<file path="config.mk">
export PLATFORM = ihp-sg13g2
export DESIGN_NAME = yonga_can_receiver
export DESIGN_NICKNAME = d
export VERILOG_FILES = /design/src/rtl/yonga_can_receiver.sv
export SDC_FILE = /design/constraint.sdc
export NUM_CORES = 1
export LEC_CHECK = 0
export BUFFER_PORTS_ARGS = -buffer_cell sg13g2_buf_1
export CAP_MARGIN = 10
export CORE_AREA = 20 20 244 247
export DETAILED_ROUTE_END_ITERATION = 8
export DIE_AREA = 0 0 264 267
export GPL_TIMING_DRIVEN = 0
export PLACE_DENSITY = 0.68
export SYNTH_ARGS = -nofsm -noshare
export SYNTH_HDL_FRONTEND = slang
export SYNTH_SLANG_ARGS = --single-unit
export TNS_END_PERCENT = 20
</file>
<file path="constraint.sdc">
create_clock -name i_receiver_clk -period 2.1 [get_ports i_receiver_clk]
set_clock_uncertainty 0.05 [all_clocks]
set_input_delay 0.42 -clock i_receiver_clk [delete_from_list [all_inputs] [get_ports i_receiver_clk]]
set_output_delay 0.42 -clock i_receiver_clk [all_outputs]
set_load 0.01 [all_outputs]
</file>
<file path="src/rtl/yonga_can_receiver.sv">
// CAN receive controller: bus-idle integration, SOF detection, destuffing,
// standard/extended frame parsing, CRC-15 check, ACK drive and status report.
module yonga_can_receiver (
  input  logic        i_receiver_clk,
  input  logic        i_receiver_rst_n,
  input  logic        i_rx_enable,
  input  logic        i_sample_pulse,
  input  logic        i_drive_pulse,
  input  logic        i_message_bit,
  input  logic        i_tx_active,
  output logic        o_ack_bit,
  output logic [28:0] o_rx_id,
  output logic        o_rx_ide,
  output logic        o_rx_rtr,
  output logic [3:0]  o_rx_dlc,
  output logic [63:0] o_rx_data,
  output logic        o_rx_valid,
  output logic        o_rx_error,
  output logic [2:0]  o_sts_code,
  output logic        o_rx_busy
);

  typedef enum logic [3:0] {
    RX_BUS_IDLE, RX_WAIT_SOF, RX_FRAME, RX_CRC_DELIM, RX_ACK,
    RX_ACK_DELIM, RX_EOF, RX_INTERMISSION, RX_ERROR
  } rx_state_t;

  localparam logic [2:0] STS_OK    = 3'd1;
  localparam logic [2:0] STS_STUFF = 3'd2;
  localparam logic [2:0] STS_CRC   = 3'd3;
  localparam logic [2:0] STS_FORM  = 3'd4;

  rx_state_t   r_state, w_state_nxt;
  logic [3:0]  r_idle_cnt;
  logic [2:0]  r_run_cnt;
  logic        r_last_bit;
  logic [6:0]  r_idx;
  logic [2:0]  r_eof_cnt;
  logic        r_crc_ok;
  logic        r_ack_done;

  // Frame field registers; cleared at every SOF, so they carry no reset.
  logic [10:0] r_id_base;
  logic [17:0] r_id_ext;
  logic        r_srr_rtr;
  logic        r_ide;
  logic        r_rtr_ext;
  logic [3:0]  r_dlc;
  logic [63:0] r_data;
  logic [14:0] r_crc_calc;
  logic [14:0] r_crc_rx;

  logic        w_rtr;
  logic [6:0]  w_data_start;
  logic [6:0]  w_data_len;
  logic [6:0]  w_crc_start;
  logic [6:0]  w_crc_last;
  logic [5:0]  w_data_sel;
  logic        w_stuff_slot;
  logic        w_err;
  logic [2:0]  w_err_code;
  logic        w_crc_ok_nxt;

  // One CRC-15 (poly 0x4599) shift step for a single destuffed bit.
  function automatic logic [14:0] crc15_step(input logic [14:0] crc, input logic b);
    logic fb;
    fb = b ^ crc[14];
    crc15_step = {crc[13:0], 1'b0} ^ (fb ? 15'h4599 : 15'h0000);
  endfunction

  assign w_rtr        = r_ide ? r_rtr_ext : r_srr_rtr;
  assign w_data_start = r_ide ? 7'd39 : 7'd19;
  assign w_data_len   = w_rtr ? 7'd0 : (r_dlc[3] ? 7'd64 : {1'b0, r_dlc[2:0], 3'b000});
  assign w_crc_start  = w_data_start + w_data_len;
  assign w_crc_last   = w_crc_start + 7'd14;
  assign w_data_sel   = 6'(7'd63 - (r_idx - w_data_start));
  assign w_stuff_slot = (r_run_cnt == 3'd5);

  // Next-state decode and error classification for the current sample.
  always_comb begin
    w_state_nxt = r_state;
    w_err       = 1'b0;
    w_err_code  = 3'd0;
    if (!i_rx_enable) begin
      w_state_nxt = RX_BUS_IDLE;
    end else if (i_sample_pulse) begin
      case (r_state)
        RX_BUS_IDLE, RX_ERROR: begin
          if (i_message_bit && r_idle_cnt == 4'd10) w_state_nxt = RX_WAIT_SOF;
        end
        RX_WAIT_SOF: begin
          if (!i_message_bit) w_state_nxt = RX_FRAME;
        end
        RX_FRAME: begin
          if (w_stuff_slot) begin
            if (i_message_bit == r_last_bit) begin
              w_err      = 1'b1;
              w_err_code = STS_STUFF;
            end
          end else if (r_idx == w_crc_last) begin
            w_state_nxt = RX_CRC_DELIM;
          end
        end
        RX_CRC_DELIM: begin
          if (!i_message_bit) begin
            w_err      = 1'b1;
            w_err_code = STS_FORM;
          end else begin
            w_state_nxt = RX_ACK;
          end
        end
        RX_ACK: w_state_nxt = RX_ACK_DELIM;
        RX_ACK_DELIM: begin
          if (!i_message_bit) begin
            w_err      = 1'b1;
            w_err_code = STS_FORM;
          end else begin
            w_state_nxt = RX_EOF;
          end
        end
        RX_EOF: begin
          if (!i_message_bit) begin
            w_err      = 1'b1;
            w_err_code = STS_FORM;
          end else if (r_eof_cnt == 3'd6) begin
            w_state_nxt = RX_INTERMISSION;
          end
        end
        RX_INTERMISSION: begin
          if (!i_message_bit) begin
            w_err      = 1'b1;
            w_err_code = STS_FORM;
          end else if (r_eof_cnt == 3'd2) begin
            w_state_nxt = RX_WAIT_SOF;
          end
        end
        default: w_state_nxt = RX_BUS_IDLE;
      endcase
      if (w_err) w_state_nxt = RX_ERROR;
    end
  end

  assign w_crc_ok_nxt = (i_rx_enable && i_sample_pulse && r_state == RX_CRC_DELIM && i_message_bit)
                        ? (r_crc_calc == r_crc_rx) : r_crc_ok;

  // State register.
  always_ff @(posedge i_receiver_clk or negedge i_receiver_rst_n) begin
    if (!i_receiver_rst_n) r_state <= RX_BUS_IDLE;
    else                   r_state <= w_state_nxt;
  end

  // Counters, status, strobes, ACK drive and the frame output registers.
  always_ff @(posedge i_receiver_clk or negedge i_receiver_rst_n) begin
    if (!i_receiver_rst_n) begin
      r_idle_cnt <= 4'd0;
      r_run_cnt  <= 3'd0;
      r_last_bit <= 1'b0;
      r_idx      <= 7'd0;
      r_eof_cnt  <= 3'd0;
      r_crc_ok   <= 1'b0;
      r_ack_done <= 1'b0;
      o_ack_bit  <= 1'b1;
      o_rx_id    <= 29'd0;
      o_rx_ide   <= 1'b0;
      o_rx_rtr   <= 1'b0;
      o_rx_dlc   <= 4'd0;
      o_rx_data  <= 64'd0;
      o_rx_valid <= 1'b0;
      o_rx_error <= 1'b0;
      o_sts_code <= 3'd0;
      o_rx_busy  <= 1'b0;
    end else begin
      o_rx_valid <= 1'b0;
      o_rx_error <= 1'b0;
      if (!i_rx_enable) begin
        r_idle_cnt <= 4'd0;
        r_run_cnt  <= 3'd0;
        r_idx      <= 7'd0;
        r_eof_cnt  <= 3'd0;
        r_crc_ok   <= 1'b0;
        r_ack_done <= 1'b0;
        o_ack_bit  <= 1'b1;
        o_rx_busy  <= 1'b0;
      end else begin
        r_crc_ok <= w_crc_ok_nxt;
        if (i_sample_pulse) begin
          case (r_state)
            RX_BUS_IDLE, RX_ERROR: begin
              if (!i_message_bit || r_idle_cnt == 4'd10) r_idle_cnt <= 4'd0;
              else                                       r_idle_cnt <= r_idle_cnt + 4'd1;
            end
            RX_WAIT_SOF: begin
              if (!i_message_bit) begin
                o_rx_busy  <= 1'b1;
                o_sts_code <= 3'd0;
                r_run_cnt  <= 3'd1;
                r_last_bit <= 1'b0;
                r_idx      <= 7'd1;
                r_crc_ok   <= 1'b0;
                r_ack_done <= 1'b0;
              end
            end
            RX_FRAME: begin
              if (w_stuff_slot) begin
                r_run_cnt  <= 3'd1;
                r_last_bit <= i_message_bit;
              end else begin
                r_run_cnt  <= (i_message_bit == r_last_bit) ? r_run_cnt + 3'd1 : 3'd1;
                r_last_bit <= i_message_bit;
                r_idx      <= r_idx + 7'd1;
              end
            end
            RX_ACK_DELIM: r_eof_cnt <= 3'd0;
            RX_EOF: begin
              if (i_message_bit) begin
                if (r_eof_cnt == 3'd6) begin
                  r_eof_cnt <= 3'd0;
                  o_rx_busy <= 1'b0;
                  if (r_crc_ok) begin
                    o_rx_valid <= 1'b1;
                    o_sts_code <= STS_OK;
                    o_rx_id    <= r_ide ? {r_id_base, r_id_ext} : {18'd0, r_id_base};
                    o_rx_ide   <= r_ide;
                    o_rx_rtr   <= w_rtr;
                    o_rx_dlc   <= r_dlc;
                    o_rx_data  <= r_data;
                  end else begin
                    o_rx_error <= 1'b1;
                    o_sts_code <= STS_CRC;
                  end
                end else begin
                  r_eof_cnt <= r_eof_cnt + 3'd1;
                end
              end
            end
            RX_INTERMISSION: begin
              r_eof_cnt <= (r_eof_cnt == 3'd2) ? 3'd0 : r_eof_cnt + 3'd1;
            end
            default: ;
          endcase
        end
        if (w_err) begin
          o_sts_code <= w_err_code;
          o_rx_error <= 1'b1;
          o_rx_busy  <= 1'b0;
          o_ack_bit  <= 1'b1;
          r_idle_cnt <= 4'd0;
        end else if (i_drive_pulse) begin
          if (!o_ack_bit) begin
            o_ack_bit <= 1'b1;
          end else if (w_state_nxt == RX_ACK && w_crc_ok_nxt && !i_tx_active && !r_ack_done) begin
            o_ack_bit  <= 1'b0;
            r_ack_done <= 1'b1;
          end
        end
      end
    end
  end

  // Field capture from destuffed bits, data placement and running CRC.
  always_ff @(posedge i_receiver_clk) begin
    if (i_rx_enable && i_sample_pulse) begin
      if (r_state == RX_WAIT_SOF && !i_message_bit) begin
        r_id_base  <= 11'd0;
        r_id_ext   <= 18'd0;
        r_srr_rtr  <= 1'b0;
        r_ide      <= 1'b0;
        r_rtr_ext  <= 1'b0;
        r_dlc      <= 4'd0;
        r_data     <= 64'd0;
        r_crc_calc <= 15'd0;
        r_crc_rx   <= 15'd0;
      end else if (r_state == RX_FRAME && !w_stuff_slot) begin
        if (r_idx <= 7'd11)      r_id_base <= {r_id_base[9:0], i_message_bit};
        else if (r_idx == 7'd12) r_srr_rtr <= i_message_bit;
        else if (r_idx == 7'd13) r_ide     <= i_message_bit;
        else if (!r_ide) begin
          if (r_idx >= 7'd15 && r_idx <= 7'd18) r_dlc <= {r_dlc[2:0], i_message_bit};
        end else begin
          if (r_idx <= 7'd31)                        r_id_ext  <= {r_id_ext[16:0], i_message_bit};
          else if (r_idx == 7'd32)                   r_rtr_ext <= i_message_bit;
          else if (r_idx >= 7'd35 && r_idx <= 7'd38) r_dlc     <= {r_dlc[2:0], i_message_bit};
        end
        if (r_idx >= w_data_start && r_idx < w_crc_start) r_data[w_data_sel] <= i_message_bit;
        if (r_idx < w_crc_start) r_crc_calc <= crc15_step(r_crc_calc, i_message_bit);
        else                     r_crc_rx   <= {r_crc_rx[13:0], i_message_bit};
      end
    end
  end

endmodule

</file>
==> flow_summary.toml <==
[setup_path]
critPathMostFrequentCell = "buf_2"
crit_chain = "buf_2, buf_2, buf_1, nand2_1, buf_1, buf_2, nand3_1, o21ai_1, mux2_1, nand2_1, nor2_1, a21o_1"
critPathKind = "flop to flop"
r2r_slack_ps = 60
critPathMaxStageDelay_ps = 200
path_delay_family = "buffers and inverters"
slowest_stage = "mux2_1"
worstReg2RegEnd = "r_data[14]"
critPathBufInv = 5
ff2ff_path_depth = 12
end_kind = "flop"
crit_fanout = 8
startpoint_type = "flop"
crit_required_ps = 2240
r2r_start = "r_idx[1]"
arrival_ps = 2180

[clock_network]
clk_path_buf_depth = 3
holdBufCountCts = 0
cts_tree = "done"
cts.sinks = 260
worstSkewPairLatency_ps = 310
cts.clk_slew.worst_paths_ps = 30
cts_made_buffers = 42
cts_root_buf = "buf_8"
htree_levels = 3

[detailed_routing]
drt_iter0_drc = 639
antenna_left = 0
drtPass1Iterations = 5
via_per_inst = 6.13
finalWirelength_um = 51800
routedWlPerCell_um = 28.5
drc = 0
vias = 11153

[yosys]
postSynthAreaPerCell_um2 = 17.0
synth-seq-area-share = 0.537
synthCells = 1398
synth-seq-cells = 260
yosys_most_used_dff = "dfrbpq_1"
ys_types = 34
ys_warn_count = 1
synth_area_um2 = 23700

[hold_path]
min_path_cells = 2
hp-class = "flop to flop"
hold_start = "r_id_ext[5]"
min_to = "r_id_ext[6]"

[sta]
fin_hold_ws_ps = 236
drv_fanout = 0
tightest_slew_ps = 415
slew_headroom = 0.834
finalHoldViolCount = 0
rsz0062_at_grt = "true"
drv_slew = 0
setup_viol = 0
min_period_over_period = 0.973
max_freq_mhz = 489
period_needed_ps = 2040

[grt]
first_global_vias = 11249
grt_pass1_wl_um = 78900
antenna_found_initial = 0
grt.overflow.total = 0
grtUsageTotal = 0.0953
grt_max_degree = 9

[floorplanning]
ios = 113
die_h_um = 267
core_area_um2 = 49900
die_w_um = 264
nWellTaps = 0
start_util = 0.476
row_count = 59
die_area_um2 = 70500

[placement]
hpwl_um = 40000
port_buffers = 110
gp_congestion = 0.493
placed_cell_area_um2 = 26200

[finish]
fin_nets = 1819
area_delta_synth_final_pct = 21.1
layout_commonest_cell = "dfrbpq_1"
final_cell_mix = "dfrbpq_1 (260), buf_1 (250), o21ai_1 (169)"
final_area_um2 = 28700
drive_above_1_share = 0.0957
antenna_cells = 0

[flow_run]
maxCapViolCount = 0

[power_and_ir_drop]
peakVddDrop_mv = 5.89
power_density_nw_per_um2 = 420
leakage_nw = 1490

[outcome]
status = "completed"
synthesized netlist by cell type (all sizes together) (28+ instances only):
master	n	share of area
and2	37	0.014
a21oi	110	0.042
inv	122	0.028
nor2	86	0.027
mux2	77	0.059
a22oi	39	0.018
buf	111	0.045
o21ai	169	0.065
nand2	92	0.028
dfrbpq	260	0.54
a21o	64	0.034
nor3	28	0.011
nand3	66	0.025
timing repair:
item / in CTS / in global routing
endpoints found under the setup margin: 190 / 136
setup buffers: 8 / 20
gates resized for setup: 33 / 46
pin swaps: 5 / 14
endpoints found under the hold margin: 0 / 0
sequential cells by signal, indices dropped and copies added (netlist names), 7 cells and up:
signal      flops
r_crc_calc     15
r_data         64
r_id_base      11
o_rx_data      64
r_crc_rx       15
r_idx           7
r_id_ext       18
o_rx_id        29
worst max-delay path by stage:
stage,end,slack (ps),start,cells past startpoint
global placement,o_rx_busy,-1820,i_receiver_rst_n,1
global route,r_data[46],-60,r_idx[1],13
finish,r_data[14],60,r_idx[1],12
floorplan,r_data[23],310,i_message_bit,11
detailed placement,r_data[42],-740,i_message_bit,14
CTS,r_data[56],4,r_idx[0],15
metrics by stage:
step / total power, mW / instances / setup slack [ps] / TNS, ps / util
2_1_floorplan: 7.27 / 1527 / 313 / 0 / -
3_3_place_gp: 7.46 / 1637 / -1820 / -235720 / 0.510
3_5_place_dp: 7.48 / 1740 / -745 / -80720 / 0.525
4_1_cts: 12.1 / 1798 / 3.75 / 0 / 0.570
5_1_grt: 12.4 / 1818 / -63.7 / -381 / 0.576
6_report: 12.1 / 1818 / 55.8 / 0 / 0.576
cell families (layout without fill, tap and decap cells):
group,after synthesis,count (layout),synth area share
and+or+nand+nor,406,406,0.148
AOI/OAI and AO/OA,389,389,0.163
DFF,260,260,0.537
buffers and inverters,233,524,0.0726
muxes,77,77,0.0589
xor gates and xnor gates,32,32,0.0196
other,1,130,0.000306
final cells by class:
class / instances / area [um2]
fill: 2662 / 21200
sequential: 260 / 12700
multi-input combinational: 904 / 9320
clock buffer: 49 / 2030
timing repair buffer: 241 / 1960
buffer: 111 / 1070
tie: 130 / 943
inverter: 122 / 671
clock inverter: 1 / 10.9
power by group:
| part | switching, mW | internal [mW] |
|---|---|---|
| combinational | 0.366 | 0.229 |
| clock | 1.53 | 3.07 |
| sequential | 0.0933 | 6.78 |
worst min-delay path: stages, from the launching register on:
cell and delay [ps]:
dfrbpq_1 170, nand3_1 40, o21ai_1 40
per-layer routing:
metal	wire length, um	vias to the layer above	part of all wire	GRT usage
Metal5	21	-	0.00041	0
Metal1	-	5687	-	-
Metal2	24200	5041	0.47	0.221
Metal4	3210	7	0.062	0.00527
Metal3	24400	418	0.47	0.161
Note: power is estimated with default switching activity, not from simulation.
